$ cat config.mk
export PLATFORM = ihp-sg13g2
export DESIGN_NAME = rpn_ctrl
export DESIGN_NICKNAME = d
export VERILOG_FILES = /design/src/rtl/rpn_ctrl.sv
export SDC_FILE = /design/constraint.sdc
export NUM_CORES = 1
export LEC_CHECK = 0
export BUFFER_PORTS_ARGS = -buffer_cell sg13g2_buf_4
export CAP_MARGIN = 10
export CORE_MARGIN = 24
export CORE_UTILIZATION = 35
export CTS_CLUSTER_DIAMETER = 40
export DETAILED_ROUTE_END_ITERATION = 10
export PLACE_DENSITY = 0.5
export SLEW_MARGIN = 20
export SYNTH_ARGS = -nofsm -noshare
export SYNTH_HDL_FRONTEND = slang
export SYNTH_SLANG_ARGS = --single-unit
$ cat constraint.sdc
create_clock -name clk -period 4.22 [get_ports clk]
set_input_delay 0.422 -clock clk [delete_from_list [all_inputs] [get_ports clk]]
set_output_delay 0.422 -clock clk [all_outputs]
set_load 0.1 [all_outputs]
$ cat src/rtl/rpn_ctrl.sv
// rpn_ctrl: reverse-Polish evaluation controller in front of a LIFO stack.
// Operands are pushed; a binary operator pops B (top) then A, pushes
// R = A op B and reports R on res_data with a one-cycle res_valid pulse.
// Depth is tracked locally so the stack never sees an illegal push or pop;
// overflow, underflow and bad opcodes raise sticky flags instead.
//
// state   | meaning
// --------+-----------------------------------------------------------
// S_IDLE  | tok_ready high, decode and accept/reject one token
// S_PUSH  | stk_push high for a latched operand
// S_POP_B | stk_pop high, capture top entry as B
// S_POP_A | stk_pop high, top entry is A, compute R for the next cycle
// S_CALC  | stk_push high with R, res_valid pulse
module rpn_ctrl #(
  parameter int WIDTH      = 8,
  parameter int HEIGHT     = 9,
  parameter int ADDR_WIDTH = 4
) (
  input  logic                  clk,
  input  logic                  rst,
  input  logic                  tok_valid,
  output logic                  tok_ready,
  input  logic                  tok_is_op,
  input  logic [WIDTH-1:0]      tok_data,
  output logic                  stk_push,
  output logic                  stk_pop,
  output logic [WIDTH-1:0]      stk_wdata,
  input  logic [WIDTH-1:0]      stk_top,
  output logic                  res_valid,
  output logic [WIDTH-1:0]      res_data,
  output logic [ADDR_WIDTH-1:0] depth,
  output logic                  err_ovf,
  output logic                  err_udf,
  output logic                  err_op
);

  typedef enum logic [2:0] {
    S_IDLE,
    S_PUSH,
    S_POP_B,
    S_POP_A,
    S_CALC
  } state_t;

  localparam logic [ADDR_WIDTH-1:0] DEPTH_MAX = ADDR_WIDTH'(HEIGHT);
  localparam logic [ADDR_WIDTH-1:0] DEPTH_ONE = ADDR_WIDTH'(1);
  localparam logic [ADDR_WIDTH-1:0] DEPTH_TWO = ADDR_WIDTH'(2);

  state_t                  state_q;
  logic                    ready_q;
  logic                    push_q;
  logic                    pop_q;
  logic [WIDTH-1:0]        wdata_q;
  logic                    res_valid_q;
  logic [WIDTH-1:0]        res_data_q;
  logic [ADDR_WIDTH-1:0]   depth_q;
  logic                    err_ovf_q;
  logic                    err_udf_q;
  logic                    err_op_q;
  logic [2:0]              op_q;
  logic [WIDTH-1:0]        b_q;
  logic [WIDTH-1:0]        calc_d;
  logic                    tok_accept;

  // Wrapping ALU; opcodes 6/7 are rejected before they ever reach here.
  function automatic logic [WIDTH-1:0] alu(input logic [2:0]       op,
                                           input logic [WIDTH-1:0] a,
                                           input logic [WIDTH-1:0] b);
    logic [WIDTH-1:0] r;
    case (op)
      3'd0:    r = a + b;
      3'd1:    r = a - b;
      3'd2:    r = a & b;
      3'd3:    r = a | b;
      3'd4:    r = a ^ b;
      3'd5:    r = a * b;
      default: r = '0;
    endcase
    return r;
  endfunction

  // In POP_A the stack top is operand A; B was captured one cycle earlier.
  always_comb begin
    calc_d = alu(op_q, stk_top, b_q);
  end

  assign tok_accept = tok_valid & ready_q;

  // Sequencer: all outputs are registered here, nothing combinational from tok_*.
  always_ff @(posedge clk or posedge rst) begin
    if (rst) begin
      state_q     <= S_IDLE;
      ready_q     <= 1'b0;
      push_q      <= 1'b0;
      pop_q       <= 1'b0;
      wdata_q     <= '0;
      res_valid_q <= 1'b0;
      res_data_q  <= '0;
      depth_q     <= '0;
      err_ovf_q   <= 1'b0;
      err_udf_q   <= 1'b0;
      err_op_q    <= 1'b0;
      op_q        <= '0;
      b_q         <= '0;
    end else begin
      case (state_q)
        S_IDLE: begin
          if (tok_accept) begin
            if (!tok_is_op) begin
              if (depth_q == DEPTH_MAX) begin
                err_ovf_q <= 1'b1;
              end else begin
                wdata_q <= tok_data;
                push_q  <= 1'b1;
                ready_q <= 1'b0;
                state_q <= S_PUSH;
              end
            end else if (tok_data[2:1] == 2'b11) begin
              err_op_q <= 1'b1;
            end else if (depth_q < DEPTH_TWO) begin
              err_udf_q <= 1'b1;
            end else begin
              op_q    <= tok_data[2:0];
              pop_q   <= 1'b1;
              ready_q <= 1'b0;
              state_q <= S_POP_B;
            end
          end else begin
            // Also raises ready on the first cycle out of reset.
            ready_q <= 1'b1;
          end
        end
        S_PUSH: begin
          push_q  <= 1'b0;
          depth_q <= depth_q + DEPTH_ONE;
          ready_q <= 1'b1;
          state_q <= S_IDLE;
        end
        S_POP_B: begin
          b_q     <= stk_top;
          depth_q <= depth_q - DEPTH_ONE;
          state_q <= S_POP_A;
        end
        S_POP_A: begin
          pop_q       <= 1'b0;
          depth_q     <= depth_q - DEPTH_ONE;
          push_q      <= 1'b1;
          wdata_q     <= calc_d;
          res_data_q  <= calc_d;
          res_valid_q <= 1'b1;
          state_q     <= S_CALC;
        end
        S_CALC: begin
          push_q      <= 1'b0;
          res_valid_q <= 1'b0;
          depth_q     <= depth_q + DEPTH_ONE;
          ready_q     <= 1'b1;
          state_q     <= S_IDLE;
        end
        default: begin
          state_q <= S_IDLE;
        end
      endcase
    end
  end

  assign tok_ready = ready_q;
  assign stk_push  = push_q;
  assign stk_pop   = pop_q;
  assign stk_wdata = wdata_q;
  assign res_valid = res_valid_q;
  assign res_data  = res_data_q;
  assign depth     = depth_q;
  assign err_ovf   = err_ovf_q;
  assign err_udf   = err_udf_q;
  assign err_op    = err_op_q;

endmodule

# Yosys cells after proc, flatten, opt, wreduce, memory -nomap -nowiden
# Cells that the tools add are included.
totals:
  regBits: 41
  in_bits: 20
  output_inout_bits: 27
  wordCells: 95
classes:
  addsub: 4
  mul: 1
  order_cmp: 1
  eq_ne: 23
  muxes: 28
  bitwise: 7
  reduce_logical: 18
op_table:
  columns: ["cell", "n"]
  rows:
  - ["case mux 8 bit (6 select lines)", 1]
  - ["2-to-1 mux 8 bit", 3]
  - ["AND reduction 4 bit", 6]
  - ["case mux 8 bit (2 select lines)", 1]
  - ["2-to-1 mux 3 bit", 5]
  - ["AND reduction 5 bit", 3]
  - ["== test 3 x 2 -> 1 bit, second input constant", 4]
  - ["2-to-1 mux 1 bit", 12]
  - ["!= test 2 bit, second input constant", 6]
  - ["!= test 4 bit, second input constant", 3]
  - ["== test 3 bit, second input constant", 3]
  - ["!= test 3 bit, second input constant", 3]
  - ["case mux 3 bit (3 select lines)", 1]
  - ["adder 8 bit", 1]
  - ["AND 8 bit", 1]
  - ["multiplier 8 x 8 -> 8 bit", 1]
  - ["bitwise OR 8 bit", 1]
  - ["case mux 4 bit (2 select lines)", 1]
  - ["nonzero test 2 bit", 4]
  - ["subtractor 8 bit", 1]
  - ["XOR 8 bit", 1]
  - ["== test 3 x 1 -> 1 bit, second input constant", 2]
  - ["logical NOT 3 bit", 2]
  - ["case mux 1 bit (2 select lines)", 3]
  - ["10 further kinds", 13]

# Longest topological paths before layout
# Gate-level depths: netlist (run 1).
logic_depth:
  depth_word: 6
  depth_mapped: 14
  depth_no_buf: 11

# Least setup slack after synthesis (run 1)
# OpenSTA, ideal clock, no wires.
synth_timing:
  path_kind: "input port to flip-flop"
  start: "input stk_top[4]"
  end: "register wdata_q[7], in the netlist stk_wdata[7]"
  setup_time_ns: 0.125
  t_arrival_ns: 1.881
  t_required_ns: 4.095
  setup_slack_ns: 2.214
  path_stages: 12
  n_path_buf: 1
  path_cell_list: "buf_8 and2_1 xnor2_1 xnor2_1 xnor2_1 nor3_1 a221oi_1 nand2_1 xor2_1 and4_1 nor4_2 o21ai_1"
synth_between:
  elab_chain_len: 3
  word_cells_on_any_way: 5
  classes_between: "add/sub (2); mul (1); mux (2)"
synth_lines:
  columns: ["item", "line", "source"]
  rows:
  - ["start: declaration", "28", "input logic [WIDTH-1:0] stk_top,"]
  - ["multiplier 8 x 8 -> 8 bit, or another cell as far along", "76", "3'd5: r = a * b;"]
  - ["case mux 8 bit (6 select lines) *", "70", "case (op)"]
  - ["case mux 8 bit (2 select lines) *", "106", "case (state_q)"]
  - ["end signal: assignment", "113", "wdata_q <= tok_data;"]
  - ["end signal: assignment", "148", "wdata_q <= calc_d;"]
  - ["end: declaration", "53", "logic [WIDTH-1:0] wdata_q;"]
# Mark *: on every way between the ends. The rest lies on a longest branch, timed or not.
# A chain may end at the register's enable or synchronous reset.

# Worst setup path in the final report (run 1)
layout_timing:
  start: "register op_q[1]"
  end: "register wdata_q[7], in the netlist stk_wdata[7]"
layout_between:
  elab_chain_len: 3
  word_cells_on_any_way: 8
  classes_between: "eq/ne (5); mux (2); reduce/logical (1)"
layout_lines:
  columns: ["item", "line", "source"]
  rows:
  - ["start: declaration", "60", "logic [2:0] op_q;"]
  - ["start signal: assignment", "123", "op_q <= tok_data[2:0];"]
  - ["== test 3 bit, or another cell as far along", "70", null]
  - ["case mux 8 bit (6 select lines) *", "70", null]
  - ["case mux 8 bit (2 select lines) *", "106", null]
# Marked as above.

==> qor.txt, run 1 <==
Rel. slew slack - 87.5%
synthesis-stage register bit count - 41
NetSw - 0.00153 W
Worst Tran Pin Value - 0.313 ns
Sum Neg Setup Slack - 0 ns
critical path's largest stage delay - 0.31 ns
Compound-Gate Fraction of Synth Area - 20.0%
CP startpoint kind - register
vias per inst - 6.24
register area - 2010 um^2
fillers - 1258
Mapped Area - 6860 um^2
Final setup viols - 0
part of the cycle the worst path needs - 56.0%
Final #Nets - 583
chip height - 188 um
Post-synth top flop - dfrbpq_1
core area - 19000 um^2
DR WL/cell - 26.2 um
syn avg cell area - 13.5 um^2
post-route cell area - 7490 um^2
routed wire length - 14900 um
cells after synthesis - 507
Total GRT Usage - 5.79%
pwr dens - 435 nW/um^2
Diodes inserted - 0
Sw Ratio - 47.1%
critical-path maximum fanout - 7
xor/xnor share of the synthesized area - 14.8%
DIE WIDTH - 188 um
routability cong. - 0.473
CTS root buf - buf_8
final hold violations - 0
Initial Util - 36.1%
top cells by count, synth - nand2_1, o21ai_1, xnor2_1
syn nets - 527
GRT Residual Overflow - 0
share of layout cells above drive strength 1 - 10.9%
Post-Place Cells - 552
CTS tree - done
Clock Pin Slew Worst Setup and Hold Paths - 0.03 ns
first-pass GRT wire length - 24000 um
post-CTS setup buffer count - 0
Clock Sinks - 41
data required time of the worst path - 4.27 ns
Clock Skews - 0.00359 ns
largest net degree at the start of global routing - 9
Internal - 0.00173 W
Max Fclk - 0.423 GHz
top cell type's share of synthesized area - 29.3%
number of remaining DRC errors - 0
Tap Cells - 0
vias - 3546
Ys Warns - 1
total CTS buffers - 9
Max Root-Sink Buffers - 2
worst path cell trace - buf_1, or2_1, o21ai_1, a221oi_1, a22oi_1, a221oi_1, or4_1, o21ai_1, a221oi_1, mux2_1, nor4_2, o21ai_1
Worst Setup End Kind - register
DPL Wire Length - 12300 um
Simple-Gate Fraction of Synth Area - 22.6%
first-pass detailed-route iteration total - 4
# resized after CTS - 0
Comb pwr share - 64.1%
multiplexer share of the synthesized area - 2.41%
count leader, synth - nand2_1
Final ANT Viol Nets - 0
vias in the first global route - 3702
largest cells by area after synthesis - dfrbpq_1, xnor2_1, nand2_1
Final Max Tran Viols - 0
Post-Place Cell Area - 7240 um^2
hold buffers post-CTS - 0
Core Rows - 36
post-layout total power - 0.00326 W
Cell variety after synth - 34
post-layout min period - 2.36 ns
LEAKAGE - 750 nW
max-fanout violation count - 0
outcome - finished, final reports clean
sequential fraction of design power - 27.6%
peak supply drop - 14000 uV
main combinational cell family by area after synthesis - simple AND/OR/NAND/NOR gates
Die Area - 35300 um^2
leading area contributor after synthesis - dfrbpq_1
multi-input logic area - 4110 um^2
I/O Buffers - 46
final cell count without fillers - 568
unrepaired setup endpoints after global routing - false
register area share after synthesis - 29.3%
CP max-delay cell - a221oi_1
H-tree levels - 3
final cell utilization of the core - 39.4%
Initial DRC Count - 214
initial antenna violation count - 0
worst skew pair latency - 0.17 ns
Setup CP Type - reg -> reg
Hold Crit Class - reg -> reg
Area Overhead vs Synth - 9.21%
Clock power frac - 8.3%
# IOs - 47
CP Data Arrival Time - 2.41 ns
Max-Cap Viols - 0
## worst paths after layout
check | startpoint | to | slack [ns] | depth (start not counted)
setup / recovery | op_q[1] | stk_wdata[7] | 1.86 | 12
hold / removal | err_udf | err_udf | 0.28 | 1
setup reg to reg | op_q[1] | stk_wdata[7] | 1.86 | 12
hold reg to reg | err_udf | err_udf | 0.28 | 1
max in group asynchronous | rst | b_q[7] | 2.66 | 6
min in group asynchronous | rst | b_q[1] | 0.56 | 2
## final cells by class
class / instances / area share (%)
clock buffers: 9 / 2.83
clock inverters: 7 / 0.509
inverters: 29 / 2.11
multi-input cells: 395 / 54.8
flip-flops and latches: 41 / 26.8
repair buffers: 87 / 12.9
## cells by family after synthesis
| family | after synthesis |
|---|---|
| simple gates | 182 |
| compound gates | 134 |
| buf+inv | 71 |
| xor+xnor | 70 |
| flops | 41 |
| mux | 9 |
## critical path: cells and delay by family (launching register included)
kind / cells / cell delay, ns
muxes: 1 / 0.20
and+or+nand+nor: 3 / 0.50
AOI/OAI and AO/OA: 7 / 1.15
DFF: 1 / 0.22
buffers and inverters: 1 / 0.16
## through the flow
stage	hold slack [ns]	setup slack, ns
4_1_cts	0.289	1.83
2_1_floorplan	0.336	2.21
3_5_place_dp	0.281	1.75
6_report	0.284	1.86
3_3_place_gp	0.280	1.80
5_1_grt	0.298	1.61
## cell usage in the layout (no fill, tap or decap), types with 16 or more instances in the layout
cell type	synthesis	final
xor2_1	21	21
dfrbpq_1	41	41
o21ai_1	54	54
buf_4	8	46
buf_1	20	41
xnor2_1	49	49
a221oi_1	16	16
inv_1	29	36
nand2_1	69	69
nor2b_1	17	17
a21oi_1	37	37
and2_1	20	20
nor2_1	21	21
## flip-flops by register name, indices dropped and copies added (netlist names)
name and cells:
b_q 8, res_data 8, stk_wdata 8, depth 4, op_q 3, state_q 3, err_op 1, err_ovf 1
err_udf 1, res_valid 1, stk_pop 1, stk_push 1, tok_ready 1
## routing by layer
metal | global-route usage, % | part of all wire, % | wire length [um] | vias to the layer above
Metal1 | - | - | - | 1852
Metal2 | 14.2 | 53 | 7940 | 1629
Metal3 | 9.40 | 45 | 6700 | 65
Metal4 | 0.0622 | 1.7 | 257 | 0
Metal5 | 0 | 0 | 0 | -
## power groups by stage
stage	sequential (W)	clock, W	combinational (W)
CTS	0.000904	0.000280	0.00210
global placement	0.000906	0	0.00208
detailed placement	0.000908	0	0.00209
global route	0.000922	0.000296	0.00229
finish	0.000899	0.000272	0.00209
floorplan	0.00126	0	0.00137
Power figures use the tool's default switching activity.
==> inputs of run 2 (changes only) <==
Settings changed: PLACE_DENSITY 0.5 to 0.52.
Clock period 4.22 ns to 1.93 ns, I/O delays scaled along.
==> qor.txt, run 2 (synthesis results as in run 1) <==
Final #Nets - 654
Max Fclk - 0.508 GHz
routed wire length - 15400 um
length of routed wiring on Metal2 - 8530 um
final cell utilization of the core - 43.1%
Diodes inserted - 0
Worst Tran Pin Value - 0.308 ns
pwr dens - 945 nW/um^2
post-route cell area - 8180 um^2
data required time of the worst path - 1.99 ns
Final setup viols - 2
worst path cell trace - or2_1, o21ai_1, buf_1, a21oi_1, a22oi_1, a221oi_1, or4_1, a221oi_1, mux2_1, nor4_2, o21ai_1
vias - 3687
Hold Crit Class - in -> reg
routability cong. - 0.487
post-layout total power - 0.00774 W
LEAKAGE - 713 nW
initial antenna violation count - 0
CTS tree - done
first-pass GRT wire length - 24300 um
Post-Place Cell Area - 7740 um^2
unrepaired setup endpoints after global routing - true
Die Area - 35300 um^2
Worst Setup End Kind - register
Max-Cap Viols - 0
CP Data Arrival Time - 2.02 ns
part of the cycle the worst path needs - 102%
total CTS buffers - 9
most frequent cells in the layout - buf_1, nand2_1, o21ai_1
peak supply drop - 10500 uV
Total GRT Usage - 5.84%
chip height - 188 um
Initial Util - 36.1%
Clock Sinks - 41
Rel. slew slack - 87.7%
worst skew pair latency - 0.18 ns
H-tree levels - 3
final hold violations - 0
Max Root-Sink Buffers - 2
I/O Buffers - 46
critical-path maximum fanout - 4
Hold WS - 0.237 ns
Clock Skews - 0.00525 ns
Setup CP Type - reg -> reg
GRT Residual Overflow - 0
failing checks - negative setup slack
first-pass detailed-route iteration total - 4
Tap Cells - 0
Metal3 WL - 6780 um
critical path's largest stage delay - 0.30 ns
Worst Path Buf+Inv - 1
core area - 19000 um^2
Final Max Tran Viols - 0
post-layout min period - 1.97 ns
DIE WIDTH - 188 um
# IOs - 47
top layer in use - Metal4
share of layout cells above drive strength 1 - 15.2%
CP max-delay cell - or4_1
DR WL/cell - 24.1 um
Worst path top cell family by delay - compound AO/OA/AOI/OAI gates
vias in the first global route - 3818
Post-Place Cells - 609
leading cell type in the layout, fill and taps excluded - buf_1
final cell count without fillers - 639
number of remaining DRC errors - 0
CP startpoint kind - register
largest net degree at the start of global routing - 9
DPL Wire Length - 12700 um
Core Rows - 36
CTS root buf - buf_8
max-fanout violation count - 0
Clock Pin Slew Worst Setup and Hold Paths - 0.03 ns
Initial DRC Count - 174
Final ANT Viol Nets - 0
outcome - finished, violations left
Metal4 WL - 123 um
Area Overhead vs Synth - 19.3%
Worst Setup Slack, final - -0.0371 ns
vias per inst - 5.77
run 2: changes by cell type in the layout (fill, tap and decap cells not counted), moves of 6 or more:
cell,previous run,this run
buf_8,9,15
buf_1,41,95
dfrbpq_2,0,7
dfrbpq_1,41,34
buf_2,0,10
run 2: stage by stage:
step	setup TNS [ns]	setup slack, ns
after global routing	-0.464	-0.182
after detailed placement	-0.461	-0.130
after floorplan	-0.0658	-0.0411
after global placement	-0.353	-0.118
after CTS	0	0.00157
final	-0.0589	-0.0371
run 2: power by group:
| group | internal [W] | total [W] | switching [W] |
|---|---|---|---|
| logic | 0.00212 | 0.00517 | 0.00305 |
| clock network | 0.000353 | 0.000594 | 0.000240 |
| registers | 0.00173 | 0.00197 | 0.000239 |
run 2: layout make-up:
| type | count | area, um^2 |
|---|---|---|
| clock buffers | 9 | 212 |
| clock inverters | 7 | 38.1 |
| fillers | 1244 | 10800 |
| inverters | 29 | 161 |
| multi-input cells | 395 | 4150 |
| flip-flops and latches | 41 | 2020 |
| repair buffers | 158 | 1600 |
run 2: metal layers:
metal / GRT usage (%) / vias to the layer above
Metal2: 14.4 / 1655
Metal4: 0 / 0
Metal3: 9.48 / 35
Metal1: - / 1997
Metal5: 0 / -
run 2: worst reg2reg max path: cells and delay by family, from the launching register on:
family / cells / stage delay [ns]
AO/OA/AOI/OAI: 6 / 0.74
buffers and inverters: 1 / 0.11
flip-flops: 1 / 0.20
multiplexers: 1 / 0.20
AND/OR/NAND/NOR: 3 / 0.59
run 2: path summary, 6_finish.rpt:
path | startpoint | endpoint | slack, ns | depth (start not counted)
worst max-delay path | op_q[1] | stk_wdata[7] | -0.04 | 11
worst min-delay path | tok_data[2] | op_q[2] | 0.24 | 2
worst max register to register | op_q[1] | stk_wdata[7] | -0.04 | 11
worst min register to register | stk_wdata[7] | stk_wdata[7] | 0.28 | 2
max in group asynchronous | rst | stk_wdata[1] | 1.11 | 4
min in group asynchronous | rst | res_data[3] | 0.37 | 2
run 2: repair_timing:
item                                    in CTS  in global routing
endpoints found under the setup margin       6                  7
setup buffers                                5                  9
hold buffers                                 0                  0
resized for setup                           12                 10
pin swaps                                   13                 25
==> inputs of run 3 (changes only) <==
Settings changed: CTS_BUF_LIST set to sg13g2_buf_4.
==> qor.txt, run 3 (synthesis results as in run 1) <==
outcome - finished, violations left
failing checks - negative setup slack
vias - 3697
data required time of the worst path - 2.05 ns
I/O Buffers - 46
routed wire length - 15400 um
Tap Cells - 0
Initial Util - 36.1%
Area Overhead vs Synth - 18.9%
Max Root-Sink Buffers - 2
share of layout cells above drive strength 1 - 15.6%
Core Rows - 36
CTS root buf - buf_4
core area - 19000 um^2
leading cell type in the layout, fill and taps excluded - buf_1
critical path's largest stage delay - 0.30 ns
CP Data Arrival Time - 2.07 ns
post-route cell area - 8150 um^2
Final ANT Viol Nets - 0
Post-Place Cell Area - 7740 um^2
final cell utilization of the core - 42.9%
Setup CP Type - reg -> reg
first-pass GRT wire length - 24400 um
vias per inst - 5.77
Clock Pin Slew Worst Setup and Hold Paths - 0.05 ns
Final Max Tran Viols - 0
Most common cell on crit path - o21ai_1
Max Fclk - 0.513 GHz
H-tree levels - 3
CP max-delay cell - or4_1
Initial DRC Count - 190
Total GRT Usage - 5.85%
Final setup viols - 2
Diodes inserted - 0
hold buffers post-CTS - 0
worst skew pair latency - 0.23 ns
worst path cell trace - or2_1, o21ai_1, buf_1, a21oi_1, a22oi_1, a221oi_1, or4_1, o21ai_1, a221oi_1, mux2_1, nor4_2, o21ai_1
Rel. slew slack - 87.6%
Worst Tran Pin Value - 0.311 ns
Die Area - 35300 um^2
Hold Crit Class - in -> reg
most frequent cells in the layout - buf_1, nand2_1, buf_4
DIE WIDTH - 188 um
part of the cycle the worst path needs - 101%
DR WL/cell - 24.1 um
unrepaired setup endpoints after global routing - true
LEAKAGE - 715 nW
post-layout min period - 1.95 ns
largest net degree at the start of global routing - 9
DPL Wire Length - 12700 um
total CTS buffers - 9
Max-Cap Viols - 0
chip height - 188 um
# IOs - 47
Hold WS - 0.177 ns
CP startpoint kind - register
Post-Place Setup Slack - -0.130 ns
Worst Setup Slack, final - -0.0204 ns
Final #Nets - 656
initial antenna violation count - 0
critical-path maximum fanout - 4
final hold violations - 0
routability cong. - 0.487
GRT Residual Overflow - 0
Clock Sinks - 41
peak supply drop - 11200 uV
Clock Skews - 0.00588 ns
number of remaining DRC errors - 0
Worst Setup End Kind - register
pwr dens - 931 nW/um^2
max-fanout violation count - 0
vias in the first global route - 3825
first-pass detailed-route iteration total - 4
CTS tree - done
-- run 3: cell count changes in the layout (fill, tap and decap cells not counted) --
| cell | delta |
|---|---|
| nand2_2 | +1 |
| nand2_1 | -1 |
| buf_8 | -7 |
| buf_4 | +9 |
-- run 3: final cells by class --
class | count | area [um^2]
Multi-Input combinational cell | 395 | 4150
Fill cell | 1239 | 10900
Clock buffer | 9 | 131
Clock inverter | 7 | 38.1
Sequential cell | 41 | 2020
Timing Repair Buffer | 160 | 1650
Inverter | 29 | 161
-- run 3: worst paths after layout --
check,depth (start not counted),startpoint,to,slack (ns)
setup / recovery,12,op_q[1],stk_wdata[7],-0.02
hold / removal,2,stk_top[7],b_q[7],0.18
setup reg to reg,12,op_q[1],stk_wdata[7],-0.02
hold reg to reg,2,stk_wdata[7],stk_wdata[7],0.29
max in group asynchronous,4,rst,stk_wdata[1],1.16
min in group asynchronous,2,rst,res_data[3],0.31
-- run 3: what timing repair did --
| action | in CTS | in global routing |
|---|---|---|
| endpoints found under the setup margin | 6 | 8 |
| resized for setup | 11 | 14 |
| setup buffers | 6 | 10 |
| pin swaps | 12 | 30 |
-- run 3: through the flow --
step | setup TNS, ns | instances | total power, W
floorplan | -0.0658 | 507 | 0.00577
global placement | -0.353 | 609 | 0.00685
detailed placement | -0.461 | 609 | 0.00689
CTS | 0 | 631 | 0.00747
global route | -0.619 | 641 | 0.00814
finish | -0.0256 | 641 | 0.00759
-- run 3: worst max-delay path, delay by kind of cell, from the launching register on --
| family | cells | cell delay [ns] |
|---|---|---|
| AOI/OAI and AO/OA | 7 | 0.79 |
| and+or+nand+nor | 3 | 0.58 |
| DFF | 1 | 0.21 |
| muxes | 1 | 0.15 |
| buffers and inverters | 1 | 0.11 |
-- run 3: where the power goes --
part	total, W	internal, W	switching [W]
Combinational	0.00523	0.00217	0.00306
Clock	0.000394	0.000182	0.000211
Sequential	0.00196	0.00173	0.000237
-- run 3: routing by layer --
layer	share of wire, %	wire length [um]	global-route usage (%)
Metal5	0	0	0
Metal4	1.9	300	0
Metal3	44	6820	9.54
Metal2	54	8320	14.4
